This design was run with a modified .lib file in place of the original IHP SG13G2 PDK's. Gate delays, capacitances and power were changed (see the excerpt below), so these are not the results of the original IHP SG13G2. The PDK's .lef, .gds and wire RC files are unchanged.

<file path="config.mk">
export PLATFORM = ihp-sg13g2
export DESIGN_NAME = mole_spawner
export DESIGN_NICKNAME = d
export VERILOG_FILES = /design/src/rtl/wam_pkg.sv /design/src/rtl/wam_lfsr.sv /design/src/rtl/mole_spawner.sv
export SDC_FILE = /design/constraint.sdc
export NUM_CORES = 1
export LEC_CHECK = 0
export ABC_CLOCK_PERIOD_IN_PS = 1000
export BUFFER_PORTS_ARGS = -buffer_cell sg13g2_buf_2
export CORE_MARGIN = 20
export CORE_UTILIZATION = 51
export DETAILED_ROUTE_END_ITERATION = 12
export LIB_FILES = /design/modified/sg13g2_stdcell_typ_1p20V_25C.lib
export PLACE_DENSITY_LB_ADDON = 0.12
export SLEW_MARGIN = 20
export SYNTH_ARGS = -nofsm -noshare
export SYNTH_HDL_FRONTEND = slang
export SYNTH_SLANG_ARGS = --single-unit
</file>
<file path="constraint.sdc">
create_clock -name clk -period 1 [get_ports clk]
set_input_delay 0.2 -clock clk [delete_from_list [all_inputs] [get_ports clk]]
set_output_delay 0.2 -clock clk [all_outputs]
set_load 0.005 [all_outputs]
</file>
<file path="src/rtl/wam_pkg.sv">
// Shared types and constants for the whack-a-mole spawner path.
package wam_pkg;

  typedef enum logic [1:0] {
    ST_IDLE,
    ST_GAP,
    ST_PICK,
    ST_UP
  } state_e;

  localparam logic [1:0] COL_NONE = 2'd3;

  // Galois right-shift taps for x^16 + x^14 + x^13 + x^11 + 1 (maximal length).
  localparam logic [15:0] LFSR_TAPS_16 = 16'hB400;

endpackage

</file>
<file path="src/rtl/wam_lfsr.sv">
// Free-running Galois LFSR; reloads SEED on synchronous reset, otherwise steps every cycle.
module wam_lfsr #(
  parameter int unsigned      WIDTH = 16,
  parameter logic [WIDTH-1:0] SEED  = 16'hACE1,
  parameter logic [WIDTH-1:0] TAPS  = 16'hB400
) (
  input  logic             clk,
  input  logic             reset,
  output logic [WIDTH-1:0] q
);

  always_ff @(posedge clk) begin
    if (reset) begin
      q <= SEED;
    end else if (q[0]) begin
      q <= (q >> 1) ^ TAPS;
    end else begin
      q <= q >> 1;
    end
  end

endmodule

</file>
<file path="src/rtl/mole_spawner.sv">
// Picks a random column, holds it for up_ticks game ticks or until hit, then waits a gap.
// Optional macro MOLE_NO_REPEAT_EN: never spawn the same column twice in a row.
module mole_spawner
  import wam_pkg::*;
#(
  parameter int unsigned           LFSR_WIDTH = 16,
  parameter logic [LFSR_WIDTH-1:0] SEED       = 16'hACE1,
  parameter int unsigned           GAP_TICKS  = 4
) (
  input  logic       clk,
  input  logic       reset,
  input  logic       enable,
  input  logic       tick,
  input  logic [7:0] up_ticks,
  input  logic       hit,
  output logic [1:0] col_idx,
  output logic       mole_active,
  output logic       spawn,
  output logic       hit_ack,
  output logic       miss
);

  localparam logic [7:0] gap_cnt = 8'(GAP_TICKS);

  logic [LFSR_WIDTH-1:0] lfsr;
  logic                  unused_lfsr;
  logic [1:0]            cand;
  logic                  accept;

  state_e     state_q, state_d;
  logic [7:0] cnt_q, cnt_d;
  logic [1:0] col_q, col_d;
  logic       active_q, active_d;
  logic       spawn_q, spawn_d;
  logic       hit_ack_q, hit_ack_d;
  logic       miss_q, miss_d;
  logic       expire;

  wam_lfsr #(
    .WIDTH(LFSR_WIDTH),
    .SEED (SEED),
    .TAPS (LFSR_WIDTH'(LFSR_TAPS_16))
  ) u_lfsr (
    .clk  (clk),
    .reset(reset),
    .q    (lfsr)
  );

  assign cand        = lfsr[1:0];
  assign unused_lfsr = ^lfsr[LFSR_WIDTH-1:2];
  assign expire      = tick && (cnt_q == 8'd1);

`ifdef MOLE_NO_REPEAT_EN
  logic [1:0] prev_col_q;

  assign accept = (cand != COL_NONE) && (cand != prev_col_q);

  always_ff @(posedge clk) begin
    if (reset) begin
      prev_col_q <= COL_NONE;
    end else if (spawn_d) begin
      prev_col_q <= cand;
    end
  end
`else
  assign accept = (cand != COL_NONE);
`endif

  always_ff @(posedge clk) begin
    if (reset) begin
      state_q   <= ST_IDLE;
      cnt_q     <= 8'd0;
      col_q     <= COL_NONE;
      active_q  <= 1'b0;
      spawn_q   <= 1'b0;
      hit_ack_q <= 1'b0;
      miss_q    <= 1'b0;
    end else begin
      state_q   <= state_d;
      cnt_q     <= cnt_d;
      col_q     <= col_d;
      active_q  <= active_d;
      spawn_q   <= spawn_d;
      hit_ack_q <= hit_ack_d;
      miss_q    <= miss_d;
    end
  end

  always_comb begin
    state_d = state_q;
    cnt_d   = cnt_q;
    if (!enable) begin
      state_d = ST_IDLE;
    end else begin
      unique case (state_q)
        ST_IDLE: begin
          state_d = ST_GAP;
          cnt_d   = gap_cnt;
        end
        ST_GAP: begin
          if (tick) begin
            cnt_d = cnt_q - 8'd1;
            if (cnt_q == 8'd1) state_d = ST_PICK;
          end
        end
        ST_PICK: begin
          if (accept) begin
            state_d = ST_UP;
            cnt_d   = (up_ticks == 8'd0) ? 8'd1 : up_ticks;
          end
        end
        ST_UP: begin
          // Hit takes precedence over an expiring tick in the same cycle.
          if (hit || expire) begin
            state_d = ST_GAP;
            cnt_d   = gap_cnt;
          end else if (tick) begin
            cnt_d = cnt_q - 8'd1;
          end
        end
        default: state_d = ST_IDLE;
      endcase
    end
  end

  always_comb begin
    col_d     = col_q;
    active_d  = active_q;
    spawn_d   = 1'b0;
    hit_ack_d = 1'b0;
    miss_d    = 1'b0;
    if (!enable) begin
      col_d    = COL_NONE;
      active_d = 1'b0;
    end else begin
      case (state_q)
        ST_PICK: begin
          if (accept) begin
            col_d    = cand;
            active_d = 1'b1;
            spawn_d  = 1'b1;
          end
        end
        ST_UP: begin
          if (hit || expire) begin
            hit_ack_d = hit;
            miss_d    = !hit;
            col_d     = COL_NONE;
            active_d  = 1'b0;
          end
        end
        default: ;
      endcase
    end
  end

  assign col_idx     = col_q;
  assign mole_active = active_q;
  assign spawn       = spawn_q;
  assign hit_ack     = hit_ack_q;
  assign miss        = miss_q;

endmodule

</file>
<file path="ihp-sg13g2_excerpts/config.mk">
# From ihp-sg13g2/config.mk (excerpt)
# The design's config.mk overrides what is set with ?=.
export DONT_USE_CELLS += \
sg13g2_lgcp_1 \
sg13g2_sighold \
sg13g2_slgcp_1 \
sg13g2_dfrbp_2
export IO_PLACER_V ?= Metal2
export IO_PLACER_H ?= Metal3
export MIN_ROUTING_LAYER    ?= Metal2
export MAX_ROUTING_LAYER    ?= Metal5
</file>
<file path="ihp-sg13g2_excerpts/tech.lef">
# From ihp-sg13g2/lef/sg13g2_tech.lef (excerpt)
LAYER Metal1
  TYPE ROUTING ;
  DIRECTION HORIZONTAL ;
  PITCH 0.42 ;
  WIDTH 0.16 ;
END Metal1
LAYER Metal2
  TYPE ROUTING ;
  DIRECTION VERTICAL ;
  PITCH 0.48 ;
  WIDTH 0.20 ;
END Metal2
LAYER Metal3
  TYPE ROUTING ;
  DIRECTION HORIZONTAL ;
  PITCH 0.42 ;
  WIDTH 0.20 ;
END Metal3
LAYER Metal4
  TYPE ROUTING ;
  DIRECTION VERTICAL ;
  PITCH 0.48 ;
  WIDTH 0.20 ;
END Metal4
LAYER Metal5
  TYPE ROUTING ;
  DIRECTION HORIZONTAL ;
  PITCH 0.42 ;
  WIDTH 0.20 ;
END Metal5
# From ihp-sg13g2/lef/sg13g2_stdcell.lef (excerpt)
SITE CoreSite
  CLASS CORE ;
  SIZE 0.48 BY 3.78 ;
END CoreSite
</file>
<file path="ihp-sg13g2_excerpts/setRC.tcl">
# From ihp-sg13g2/setRC.tcl (excerpt)
# kohm/um and pF/um, for estimates until the routed wires are extracted.
set_layer_rc -layer Metal2 -resistance 2.53519E-03 -capacitance 1.69121E-04
set_layer_rc -layer Metal3 -resistance 1.54329E-03 -capacitance 1.82832E-04
set_layer_rc -layer Metal4 -resistance 6.31424E-04 -capacitance 1.66454E-04
set_layer_rc -layer Metal5 -resistance 6.84051E-04 -capacitance 8.57431E-05
set_wire_rc -signal -resistance 2.07259E-03 -capacitance 1.73072E-04
set_wire_rc -clock -resistance 2.48603E-03 -capacitance 1.44812E-04
</file>
<file path="ihp-sg13g2_excerpts/modified/cells.lib">
/* modified .lib (not the original values) */
/* Excerpt of the modified library that the flow read. It holds, for a selection of cell families,
   the type with the most total area after synthesis of the first run. It also covers part of the
   worst setup path after synthesis of the first run. Some of that path's arcs have their delay
   table, with only the index points near the path's slews and loads. Where several tables fit an
   arc's edges, the slowest sets its delay; tables that set no delay on this path are left out.
   Further tables are examples, with their first few index points only. Other cells, attributes and
   tables are omitted. */
/* /design/modified/sg13g2_stdcell_typ_1p20V_25C.lib (modified) */
library (sg13g2_stdcell_typ_1p20V_25C) {
  delay_model : table_lookup;
  capacitive_load_unit (1,pf);
  leakage_power_unit : "1pW";
  time_unit : "1ns";
  voltage_unit : "1V";
  nom_voltage : 1.2;
  power_lut_template (POWER_7x7ds1) {
    variable_1 : input_transition_time;
    variable_2 : total_output_net_capacitance;
  }
  lu_table_template (TIMING_DELAY_7x7ds1) {
    variable_1 : input_net_transition;
    variable_2 : total_output_net_capacitance;
  }
  power_lut_template (passive_POWER_7x1ds1) {
    variable_1 : input_transition_time;
  }
  cell (sg13g2_a21o_1) {
    area : 12.7008;
    pin (X) {
      direction : "output";
      function : "((A1*A2)+B1)";
      max_capacitance : 0.3;
      timing () {
        related_pin : "A2";
        timing_sense : positive_unate;
        timing_type : combinational;
        when : "!B1";
        cell_fall (TIMING_DELAY_7x7ds1) {
          index_1 ("0.0186, 0.0966, 0.174");
          index_2 ("0.001, 0.0234");
          values ( \
            "0.0673705, 0.110572", \
            "0.0883087, 0.131951", \
            "0.102881, 0.147445" \
          );
        }
      }
    }
    pin (A1) {
      direction : "input";
      capacitance : 0.00323392;
    }
    pin (A2) {
      direction : "input";
      capacitance : 0.00334073;
    }
    pin (B1) {
      direction : "input";
      capacitance : 0.00313164;
    }
  }
  cell (sg13g2_a21oi_1) {
    area : 9.072;
    cell_leakage_power : 58.3833;
    pin (Y) {
      direction : "output";
      function : "!((A1*A2)+B1)";
      max_capacitance : 0.3;
    }
    pin (A1) {
      direction : "input";
      capacitance : 0.00358656;
    }
    pin (A2) {
      direction : "input";
      capacitance : 0.00362889;
    }
    pin (B1) {
      direction : "input";
      capacitance : 0.00342517;
    }
  }
  cell (sg13g2_and2_1) {
    area : 9.072;
    cell_leakage_power : 116.969;
    pin (X) {
      direction : "output";
      function : "(A*B)";
      max_capacitance : 0.3;
      timing () {
        related_pin : "A";
        timing_sense : positive_unate;
        timing_type : combinational;
        cell_rise (TIMING_DELAY_7x7ds1) {
          index_1 ("0.0186, 0.0966");
          index_2 ("0.001, 0.0234, 0.039");
          values ( \
            "0.0358006, 0.0729443, 0.0965439", \
            "0.0531831, 0.0908523, 0.114411" \
          );
        }
      }
    }
    pin (A) {
      direction : "input";
      capacitance : 0.00205947;
    }
    pin (B) {
      direction : "input";
      capacitance : 0.00205426;
    }
  }
  cell (sg13g2_buf_1) {
    area : 7.2576;
    cell_leakage_power : 66.1902;
    pin (X) {
      direction : "output";
      function : "A";
      max_capacitance : 0.3;
      timing () {
        related_pin : "A";
        timing_sense : positive_unate;
        timing_type : combinational;
        cell_rise (TIMING_DELAY_7x7ds1) {
          index_1 ("0.0186, 0.0966, 0.174");
          index_2 ("0.001, 0.0234");
          values ( \
            "0.0447308, 0.103784", \
            "0.0746769, 0.134305", \
            "0.0934092, 0.153701" \
          );
        }
      }
    }
    pin (A) {
      direction : "input";
      capacitance : 0.0026708;
    }
  }
  cell (sg13g2_dfrbpq_1) {
    area : 48.9888;
    cell_leakage_power : 474.78;
    pin (Q) {
      direction : "output";
      function : "IQ";
      max_capacitance : 0.3;
      timing () {
        related_pin : "CLK";
        timing_sense : non_unate;
        timing_type : rising_edge;
        cell_fall (TIMING_DELAY_7x7ds1) {
          index_1 ("0.0186, 0.0966, 0.174");
          index_2 ("0.001, 0.0234, 0.039");
          values ( \
            "0.114171, 0.154747, 0.180361", \
            "0.142002, 0.182671, 0.208386", \
            "0.160711, 0.201359, 0.227046" \
          );
        }
      }
    }
    pin (CLK) {
      direction : "input";
      capacitance : 0.0026312;
      internal_power () {
        rise_power (passive_POWER_7x1ds1) {
          index_1 ("0.0186, 0.0966");
          values ( \
            "0.017233, 0.0166304" \
          );
        }
      }
    }
    pin (D) {
      direction : "input";
      capacitance : 0.00134864;
    }
    pin (RESET_B) {
      direction : "input";
      capacitance : 0.00483233;
    }
    ff (IQ,IQN) {
      clear : "RESET_B'";
      clocked_on : "CLK";
      next_state : "D";
    }
  }
  cell (sg13g2_inv_1) {
    area : 5.4432;
    cell_leakage_power : 56.0728;
    pin (Y) {
      direction : "output";
      function : "!(A)";
      max_capacitance : 0.3;
      timing () {
        related_pin : "A";
        timing_sense : negative_unate;
        timing_type : combinational;
        cell_rise (TIMING_DELAY_7x7ds1) {
          index_1 ("0.0186, 0.0966");
          index_2 ("0.001, 0.0234");
          values ( \
            "0.0158348, 0.0653706", \
            "0.0306717, 0.0980818" \
          );
        }
      }
    }
    pin (A) {
      direction : "input";
      capacitance : 0.00235131;
    }
  }
  cell (sg13g2_nand3_1) {
    area : 9.072;
    cell_leakage_power : 57.542;
    pin (Y) {
      direction : "output";
      function : "!(A*B*C)";
      max_capacitance : 0.3;
    }
    pin (A) {
      direction : "input";
      capacitance : 0.00351332;
    }
    pin (B) {
      direction : "input";
      capacitance : 0.00367158;
    }
    pin (C) {
      direction : "input";
      capacitance : 0.00363459;
    }
  }
  cell (sg13g2_nand4_1) {
    area : 10.8864;
    pin (Y) {
      direction : "output";
      function : "!(A*B*C*D)";
      max_capacitance : 0.3;
      timing () {
        related_pin : "C";
        timing_sense : negative_unate;
        timing_type : combinational;
        cell_fall (TIMING_DELAY_7x7ds1) {
          index_1 ("0.0966, 0.174");
          index_2 ("0.001, 0.0234");
          values ( \
            "0.0975012, 0.267005", \
            "0.11417, 0.291248" \
          );
        }
      }
    }
    pin (A) {
      direction : "input";
      capacitance : 0.00350266;
    }
    pin (B) {
      direction : "input";
      capacitance : 0.00367261;
    }
    pin (C) {
      direction : "input";
      capacitance : 0.00369547;
    }
    pin (D) {
      direction : "input";
      capacitance : 0.00365919;
    }
  }
  cell (sg13g2_nor3_1) {
    area : 9.072;
    cell_leakage_power : 63.7063;
    pin (Y) {
      direction : "output";
      function : "!(A+B+C)";
      max_capacitance : 0.3;
      internal_power () {
        related_pin : "C";
        rise_power (POWER_7x7ds1) {
          index_1 ("0.0186, 0.0966, 0.174");
          index_2 ("0.001, 0.0234, 0.039");
          values ( \
            "0.00403943, 0.00448376, 0.00447502", \
            "0.00385586, 0.00419203, 0.00421254", \
            "0.004016, 0.0041162, 0.0041375" \
          );
        }
      }
    }
    pin (A) {
      direction : "input";
      capacitance : 0.00301098;
    }
    pin (B) {
      direction : "input";
      capacitance : 0.00302226;
    }
    pin (C) {
      direction : "input";
      capacitance : 0.00289876;
    }
  }
  cell (sg13g2_nor4_2) {
    area : 21.7728;
    pin (Y) {
      direction : "output";
      function : "!(A+B+C+D)";
      max_capacitance : 0.6;
      timing () {
        related_pin : "B";
        timing_sense : negative_unate;
        timing_type : combinational;
        cell_rise (TIMING_DELAY_7x7ds1) {
          index_1 ("0.0186, 0.0966");
          index_2 ("0.001, 0.0468");
          values ( \
            "0.0968258, 0.3469", \
            "0.119913, 0.371196" \
          );
        }
      }
    }
    pin (A) {
      direction : "input";
      capacitance : 0.00575888;
    }
    pin (B) {
      direction : "input";
      capacitance : 0.00571716;
    }
    pin (C) {
      direction : "input";
      capacitance : 0.00567206;
    }
    pin (D) {
      direction : "input";
      capacitance : 0.00553397;
    }
  }
  cell (sg13g2_o21ai_1) {
    area : 9.072;
    cell_leakage_power : 110.177;
    pin (Y) {
      direction : "output";
      function : "!((A1+A2)*B1)";
      max_capacitance : 0.3;
      timing () {
        related_pin : "A1";
        timing_sense : negative_unate;
        timing_type : combinational;
        cell_fall (TIMING_DELAY_7x7ds1) {
          index_1 ("0.174, 0.3294, 0.6408");
          index_2 ("0.001, 0.0234");
          values ( \
            "0.0620213, 0.142346", \
            "0.0769143, 0.175639", \
            "0.0949385, 0.226636" \
          );
        }
      }
      timing () {
        related_pin : "A2";
        timing_sense : negative_unate;
        timing_type : combinational;
        cell_rise (TIMING_DELAY_7x7ds1) {
          index_1 ("0.0966, 0.174, 0.3294");
          index_2 ("0.001, 0.0234, 0.039");
          values ( \
            "0.0606492, 0.173874, 0.248204", \
            "0.074894, 0.197889, 0.27252", \
            "0.0954449, 0.242529, 0.321559" \
          );
        }
      }
      internal_power () {
        related_pin : "B1";
        rise_power (POWER_7x7ds1) {
          index_1 ("0.0186, 0.0966");
          index_2 ("0.001, 0.0234, 0.039");
          values ( \
            "0.00307253, 0.00400427, 0.00399044", \
            "0.00279428, 0.00357606, 0.00364676" \
          );
        }
      }
    }
    pin (A1) {
      direction : "input";
      capacitance : 0.00401214;
    }
    pin (A2) {
      direction : "input";
      capacitance : 0.00397531;
    }
    pin (B1) {
      direction : "input";
      capacitance : 0.00381946;
    }
  }
  cell (sg13g2_or2_1) {
    area : 9.072;
    cell_leakage_power : 121.789;
    pin (X) {
      direction : "output";
      function : "(A+B)";
      max_capacitance : 0.3;
      timing () {
        related_pin : "A";
        timing_sense : positive_unate;
        timing_type : combinational;
        cell_rise (TIMING_DELAY_7x7ds1) {
          index_1 ("0.0186, 0.0966");
          index_2 ("0.001, 0.0234");
          values ( \
            "0.0411477, 0.0893089", \
            "0.0682772, 0.11682" \
          );
        }
      }
    }
    pin (A) {
      direction : "input";
      capacitance : 0.00254281;
    }
    pin (B) {
      direction : "input";
      capacitance : 0.00236603;
    }
  }
  cell (sg13g2_tiehi) {
    area : 7.2576;
    cell_leakage_power : 45.2916;
    pin (L_HI) {
      direction : "output";
      function : "1";
    }
  }
  cell (sg13g2_xnor2_1) {
    area : 14.5152;
    cell_leakage_power : 109.07;
    pin (Y) {
      direction : "output";
      function : "!(A^B)";
      max_capacitance : 0.3;
      timing () {
        related_pin : "A";
        timing_sense : non_unate;
        timing_type : combinational;
        cell_rise (TIMING_DELAY_7x7ds1) {
          index_1 ("0.0186, 0.0966");
          index_2 ("0.001, 0.0234");
          values ( \
            "0.0500444, 0.171502", \
            "0.0753828, 0.201096" \
          );
        }
      }
    }
    pin (A) {
      direction : "input";
      capacitance : 0.00494718;
    }
    pin (B) {
      direction : "input";
      capacitance : 0.00447771;
    }
  }
}
</file>
(results with the modified .lib)
The excerpt's cells in the synthesized netlist of the first run
{"cell_type": "dfrbpq_1", "count": 32, "area_um2": 1567.6}
{"cell_type": "o21ai_1", "count": 15, "area_um2": 136.1}
{"cell_type": "nor3_1", "count": 12, "area_um2": 108.9}
{"cell_type": "a21oi_1", "count": 9, "area_um2": 81.6}
{"cell_type": "nand3_1", "count": 9, "area_um2": 81.6}
{"cell_type": "a21o_1", "count": 5, "area_um2": 63.5}
{"cell_type": "or2_1", "count": 7, "area_um2": 63.5}
{"cell_type": "inv_1", "count": 10, "area_um2": 54.4}
{"cell_type": "xnor2_1", "count": 3, "area_um2": 43.5}
{"cell_type": "buf_1", "count": 4, "area_um2": 29.0}
{"cell_type": "nand4_1", "count": 2, "area_um2": 21.8}
{"cell_type": "nor4_2", "count": 1, "area_um2": 21.8}
{"cell_type": "and2_1", "count": 2, "area_um2": 18.1}
{"cell_type": "tiehi", "count": 1, "area_um2": 7.3}
{"cell_type": "other types (12)", "count": 49, "area_um2": 458.9}
{"cell_type": "total", "count": 161, "area_um2": 2757.7}

Worst setup path after synthesis of the first run, arc by arc
No wires, ideal clock.
{"block": "synth_path_start", "kind": "reg-to-reg", "launch_clock_arrival_ns": 0.0000}
{"cell_type": "dfrbpq_1", "arc": "CLK -> Q", "edge_in_out": "rise -> fall", "input_slew_ns": 0.0000, "load_cap_pF": 0.0210, "arc_delay_ns": 0.1437, "out_arrival_ns": 0.1437}
{"cell_type": "nor4_2", "arc": "B -> Y", "edge_in_out": "fall -> rise", "input_slew_ns": 0.0531, "load_cap_pF": 0.0076, "arc_delay_ns": 0.1431, "out_arrival_ns": 0.2867}
{"cell_type": "nand4_1", "arc": "C -> Y", "edge_in_out": "rise -> fall", "input_slew_ns": 0.1168, "load_cap_pF": 0.0190, "arc_delay_ns": 0.2395, "out_arrival_ns": 0.5262}
{"cell_type": "o21ai_1", "arc": "A2 -> Y", "edge_in_out": "fall -> rise", "input_slew_ns": 0.2237, "load_cap_pF": 0.0206, "arc_delay_ns": 0.1959, "out_arrival_ns": 0.7221}
{"cell_type": "o21ai_1", "arc": "A1 -> Y", "edge_in_out": "rise -> fall", "input_slew_ns": 0.1758, "load_cap_pF": 0.0033, "arc_delay_ns": 0.0704, "out_arrival_ns": 0.7925}
{"cell_type": "a21o_1", "arc": "A2 -> X", "edge_in_out": "fall -> fall", "input_slew_ns": 0.0396, "load_cap_pF": 0.0014, "arc_delay_ns": 0.0737, "out_arrival_ns": 0.8662}
{"block": "synth_path_end", "arrival_time_ns": 0.8662, "t_required_ns": 0.9141, "slack_ns": 0.0479}

(results with the modified .lib)
==> flow_summary.yaml, run 1 <==
floorplanning:
  ios: 19
  initial_core_util_pct: 55.6
  die-area_mm2: 0.0129
  dieHeight_um: 114
  core_area_mm2: 0.00496
  dieWidth_um: 114
  well_tap_count: 0
  row_count: 18
cells_and_area:
  n_fill_cell: 246
  fin_util_pct: 67.1
  stdcell_count: 225
  layout.nets: 240
  diodes: 0
  final_layout_size_suffix_gt1_share_pct: 14.7
  syn_to_final_growth_pct: 20.8
  register_area_mm2: 0.00157
  multiInputGateArea_mm2: 0.00109
power_and_ir_drop:
  p_leak_nw: 91.8
  power_mw: 3.80
  ir_worst_vdd_mv: 10.8
  power_frac_clock_pct: 22.3
  combPwrFrac_pct: 5.1
  seqPwrFrac_pct: 72.6
  internal_power_mw: 3.40
  swShare_pct: 10.6
  power_density_mw_per_mm2: 1140
  switchingPower_mw: 0.402
worst_setup_path:
  crit_buf_inv: 2
  endpoint_kind: "register"
  crit_arrival_ps: 1050
  cp_cell_sequence: "nor4_2, nand4_1, buf_2, buf_1, nor3_1, nor2b_1"
  path_max_fanout: 5
  cp_slowest_cell: "nor4_2"
  critPathLaunchType: "register"
  path_class: "register to register"
  crit_required_ps: 1120
  rrSetupSlack_ps: 70
  slowest_delay_ps: 190
  path_delay_family: "simple AND/OR/NAND/NOR gates"
timing:
  final.min_clock_period_ps: 932
  period_share_pct: 93.2
  setup_ws_ps: 68.4
  drv_slew: 0
  fmax_mhz: 1070
  whs_ps: 115
  slew-limit-headroom_pct: 87.5
  drv_fanout: 0
  hold_viol: 0
  worst_pin_slew_ps: 315
  fin_worst_skew_ps: 4.93
  setup_violations: 0
place:
  gp_congestion: 0.453
  dp_slack_ps: 40.3
  dp.cells: 214
  io_buffers: 18
  dp_hpwl_um: 3650
cts:
  cts.sinks: 32
  clk_latency_ps: 200
  cts_max_level: 3
  clockBufferDepth: 2
  clk_pin_slew_ps: 40
  cts_tree: "built"
  cts_buffers: 9
  root_buffer: "buf_4"
synth:
  ys_ff_latch: 32
  syn_avg_cell_area_um2: 17.1
  yosysWarnings: 1
  synth_area_leader_cell: "dfrbpq_1"
  synthTopCellsByCount: "dfrbpq_1 (32), o21ai_1 (15), nor3_1 (12)"
  synth_flop_cell: "dfrbpq_1"
  netlist_area_mm2: 0.00276
  synth_most_common_cell: "dfrbpq_1"
  ys_types: 26
  synth_top_area_share_pct: 56.8
  synthCells: 161
  synth_area_leaders: "dfrbpq_1 (57%), o21ai_1 (4.9%), nor3_1 (3.9%), a21oi_1 (3.0%), nand3_1 (3.0%)"
  synth-seq-area-share_pct: 56.8
grt:
  grt_first_pass_wirelength_um: 7650
  grt_pass1_vias: 1276
  grt_remaining_overflow: 0
  antenna_found_initial: 0
  grt_max_degree: 9
  grtUsageTotal_pct: 5.60
routing:
  num_vias: 1257
  drc: 0
  wl_per_cell_um: 20.9
  first_iter_violations: 98
  ant_nets: 0
  wirelength_um: 4710
  vias_per_cell: 5.59
  first_pass_iters: 4
worst_hold_path:
  hp-class: "input pin to register"
outcome:
  status: "finished, final reports clean"
flow_run:
  drv_cap: 0
-- state kept, by name, indices dropped and copies added, names as in the netlist --
register,count
col_idx,2
state_q,2
mole_active,1
miss,1
hit_ack,1
cnt_q,8
u_lfsr.q,16
spawn,1
-- cell usage in the layout (no fill, tap or decap) --
cell type  count
dfrbpq_1      32
tiehi         32
buf_2         19
o21ai_1       15
nor3_1        11
buf_1         11
inv_1         10
nor2_1        10
nor2b_1        9
nand3_1        9
buf_4          9
nand2b_1       8
a21oi_1        8
or2_1          7
nand2_1        7
a21o_1         5
a22oi_1        5
nand3b_1       3
xnor2_1        3
nand4_1        2
and2_1         2
nor4_2         1
nor3_2         1
nor4_1         1
a221oi_1       1
or4_2          1
or3_2          1
a21oi_2        1
or4_1          1
-- metrics by stage --
step,area (µm²),TNS [ps]
after CTS,3300,0
after global placement,3170,0
after floorplan,2980,0
after detailed placement,3170,0
final,3330,0
after global routing,3330,-67.9
-- cells by family after synthesis --
group | share of synthesized area [%]
compound gates | 12.7
simple gates | 24.9
buf+inv | 3.68
xor+xnor | 1.58
other cells | 0.263
flops | 56.8
-- metal layers --
metal | vias to the layer above | track usage [%] | wire length [µm]
Metal3 | 37 | 7.16 | 1780
Metal1 | 678 | - | -
Metal2 | 542 | 16.3 | 2750
Metal4 | 0 | 0.152 | 171
Metal5 | - | 0 | 0
-- path summary, 6_finish.rpt --
check | startpoint | end | cells after the start
min | hit | miss$_SDFF_PP0_ | 2
max | cnt_q[2]$_SDFFE_PP0P_ | state_q[0]$_SDFFE_PP0P_ | 6
min reg2reg | u_lfsr.q[2]$_SDFF_PP0_ | u_lfsr.q[1]$_SDFF_PP0_ | 1
max reg2reg | cnt_q[2]$_SDFFE_PP0P_ | state_q[0]$_SDFFE_PP0P_ | 6
-- power groups by stage --
stage / clock (mW) / combinational, mW / sequential (mW)
finish: 0.850 / 0.193 / 2.76
global route: 0.931 / 0.211 / 2.76
CTS: 0.869 / 0.185 / 2.76
detailed placement: 0 / 0.184 / 2.78
global placement: 0 / 0.179 / 2.78
floorplan: 0 / 0.133 / 2.78
-- cell type report --
type / instances / area share, %
Multi-Input combinational cell: 112 / 32.8
Clock buffer: 9 / 3.92
Timing Repair Buffer: 30 / 7.57
Tie cell: 32 / 6.97
Sequential cell: 32 / 47.1
Inverter: 10 / 1.63
-- timing repair --
action	CTS	global route
setup endpoints to repair	0	6
setup buffers	0	2
hold buffers	0	0
gates resized for setup	0	3
No activity file was read; power rests on OpenSTA's default activity.
==> run 2, diff against run 1 <==
--- a/config.mk
+++ b/config.mk
@@ -5,10 +5,10 @@
 export SDC_FILE = /design/constraint.sdc
 export NUM_CORES = 1
 export LEC_CHECK = 0
-export ABC_CLOCK_PERIOD_IN_PS = 1000
+export ABC_CLOCK_PERIOD_IN_PS = 900
 export BUFFER_PORTS_ARGS = -buffer_cell sg13g2_buf_2
 export CORE_MARGIN = 20
-export CORE_UTILIZATION = 51
+export CORE_UTILIZATION = 57
 export DETAILED_ROUTE_END_ITERATION = 12
 export LIB_FILES = /design/modified/sg13g2_stdcell_typ_1p20V_25C.lib
 export PLACE_DENSITY_LB_ADDON = 0.12
==> constraint.sdc (replaced) <==
create_clock -name clk -period 0.9 [get_ports clk]
set_input_delay 0.18 -clock clk [delete_from_list [all_inputs] [get_ports clk]]
set_output_delay 0.18 -clock clk [all_outputs]
set_load 0.005 [all_outputs]
(results with the modified .lib)
==> run 2 against run 1 <==
Effect of this change: count of clock-buffer cells in the layout unchanged; power increased by 4.9%; sequential power increased by 11%; clock skew increased by 1.1 ps; die area decreased by 6.9%; worst hold slack got worse by 31 ps; non-clock buffer count increased by 14; fmax increased by 5.5%; design area increased by 3.8%; sequential share of layout area decreased by 1.6 points; largest power group unchanged; highest routed layer unchanged.
==> flow_summary.yaml, run 2 (same netlist as run 1, synthesis figures left out) <==
cts:
  cts-hold-fix-buffers: 0
  cts_buffers: 9
  clk_latency_ps: 220
  clk_pin_slew_ps: 50
  root_buffer: "buf_2"
  cts_max_level: 3
  cts_tree: "built"
  clockBufferDepth: 2
  cts.sinks: 32
worst_setup_path:
  critPathLaunchType: "register"
  path_class: "register to register"
  crit_arrival_ps: 1020
  path_max_fanout: 5
  endpoint_kind: "register"
  crit_required_ps: 1040
timing:
  drv_fanout: 0
  rsz0062_at_grt: "true"
  slew-limit-headroom_pct: 89.9
  fmax_mhz: 1130
  hold_viol: 0
  worst_pin_slew_ps: 252
  period_share_pct: 98.2
  drv_slew: 0
  setup_violations: 0
  whs_ps: 84.3
  final.min_clock_period_ps: 883
  fin_worst_skew_ps: 5.99
routing:
  num_vias: 1385
  first_iter_violations: 111
  wirelength_um: 4790
  vias_per_cell: 5.63
  metal4_length_um: 314
  drc: 0
  first_pass_iters: 4
  ant_nets: 0
  dr_wl_metal3_um: 1880
  wl_per_cell_um: 19.5
  metal2_length_um: 2600
cells_and_area:
  top_register: "u_lfsr.q"
  final_common_cell: "tiehi"
  syn_to_final_growth_pct: 25.4
  top_regs: "u_lfsr.q (16), cnt_q (8)"
  layout.nets: 254
  diodes: 0
  final_cell_mix: "tiehi (32), buf_2 (30), dfrbpq_1 (30)"
  largest_reg_flops: 16
  final_layout_size_suffix_gt1_share_pct: 17.1
power_and_ir_drop:
  ir_worst_vdd_mv: 20.8
  p_leak_nw: 61.6
  power_density_mw_per_mm2: 1150
  power_mw: 3.99
floorplanning:
  well_tap_count: 0
  dieWidth_um: 110
  dieHeight_um: 110
  core_area_mm2: 0.00444
  ios: 19
  row_count: 17
  initial_core_util_pct: 62.1
  die-area_mm2: 0.0120
grt:
  grt_first_pass_wirelength_um: 7310
  grtUsageTotal_pct: 5.57
  grt_max_degree: 9
  grt_pass1_vias: 1244
  grt_remaining_overflow: 0
  antenna_found_initial: 0
place:
  dp_hpwl_um: 3590
  io_buffers: 18
  gp_congestion: 0.479
flow_run:
  drv_cap: 0
worst_hold_path:
  hp-class: "input pin to register"
outcome:
  status: "finished, final reports clean"
## run 2: cell types whose count changed in the layout (fill, tap and decap cells not counted), sizes merged
cell	before	now
inv	10	17
buf	39	53
## run 2: worst paths after layout
path / start / end / slack (ps) / cells after the start
worst min-delay path: hit / miss$_SDFF_PP0_ / 80 / 2
worst min register to register: u_lfsr.q[15]$_SDFF_PP1_ / u_lfsr.q[14]$_SDFF_PP0_ / 200 / 1
worst max register to register: cnt_q[1]$_SDFFE_PP0P_ / mole_active$_SDFFE_PP0P_ / 20 / 6
worst max-delay path: cnt_q[1]$_SDFFE_PP0P_ / mole_active$_SDFFE_PP0P_ / 20 / 6
## run 2: worst max-delay path, stage by stage, from the launching register on
cell and delay [ps]:
dfrbpq_2 150, nor4_2 160, nand4_1 170, buf_2 130
a21oi_2 60, nand3b_1 80, nand2b_1 40
## run 2: through the flow
step	std cells	area [µm²]	util (%)	TNS, ps	setup slack (ps)
after floorplan	192	2980	-	-17.1	-17.1
after global placement	223	3240	73.0	0	21.4
after detailed placement	223	3240	73.0	-20.0	-12.8
after CTS	239	3370	75.9	0	5.05
after global routing	246	3460	77.9	-326	-47.7
final	246	3460	77.9	0	16.5
## run 2: layout make-up
cell class	instances	area, µm²
Multi-Input combinational cell	112	1120
Inverter	10	56.2
Fill cell	195	983
Sequential cell	32	1570
Clock buffer	9	81.6
Timing Repair Buffer	44	357
Tie cell	32	232
Clock inverter	7	38.1
## run 2: repair_timing
item	CTS	global route
resized for setup	2	7
setup endpoints to repair	2	11
pin swaps	1	10
setup buffers	0	7
## run 2: layer usage
metal   up-vias  track usage, %  share of wire [%]
Metal4        0               0                6.6
Metal1      710               -                  -
Metal5        -               0                  0
Metal3       57            7.77                 39
Metal2      618            15.5                 54
## run 2: report_power, final
group / internal (mW) / switching (mW)
sequential: 3.03 / 0.0181
combinational: 0.125 / 0.114
clock: 0.361 / 0.337
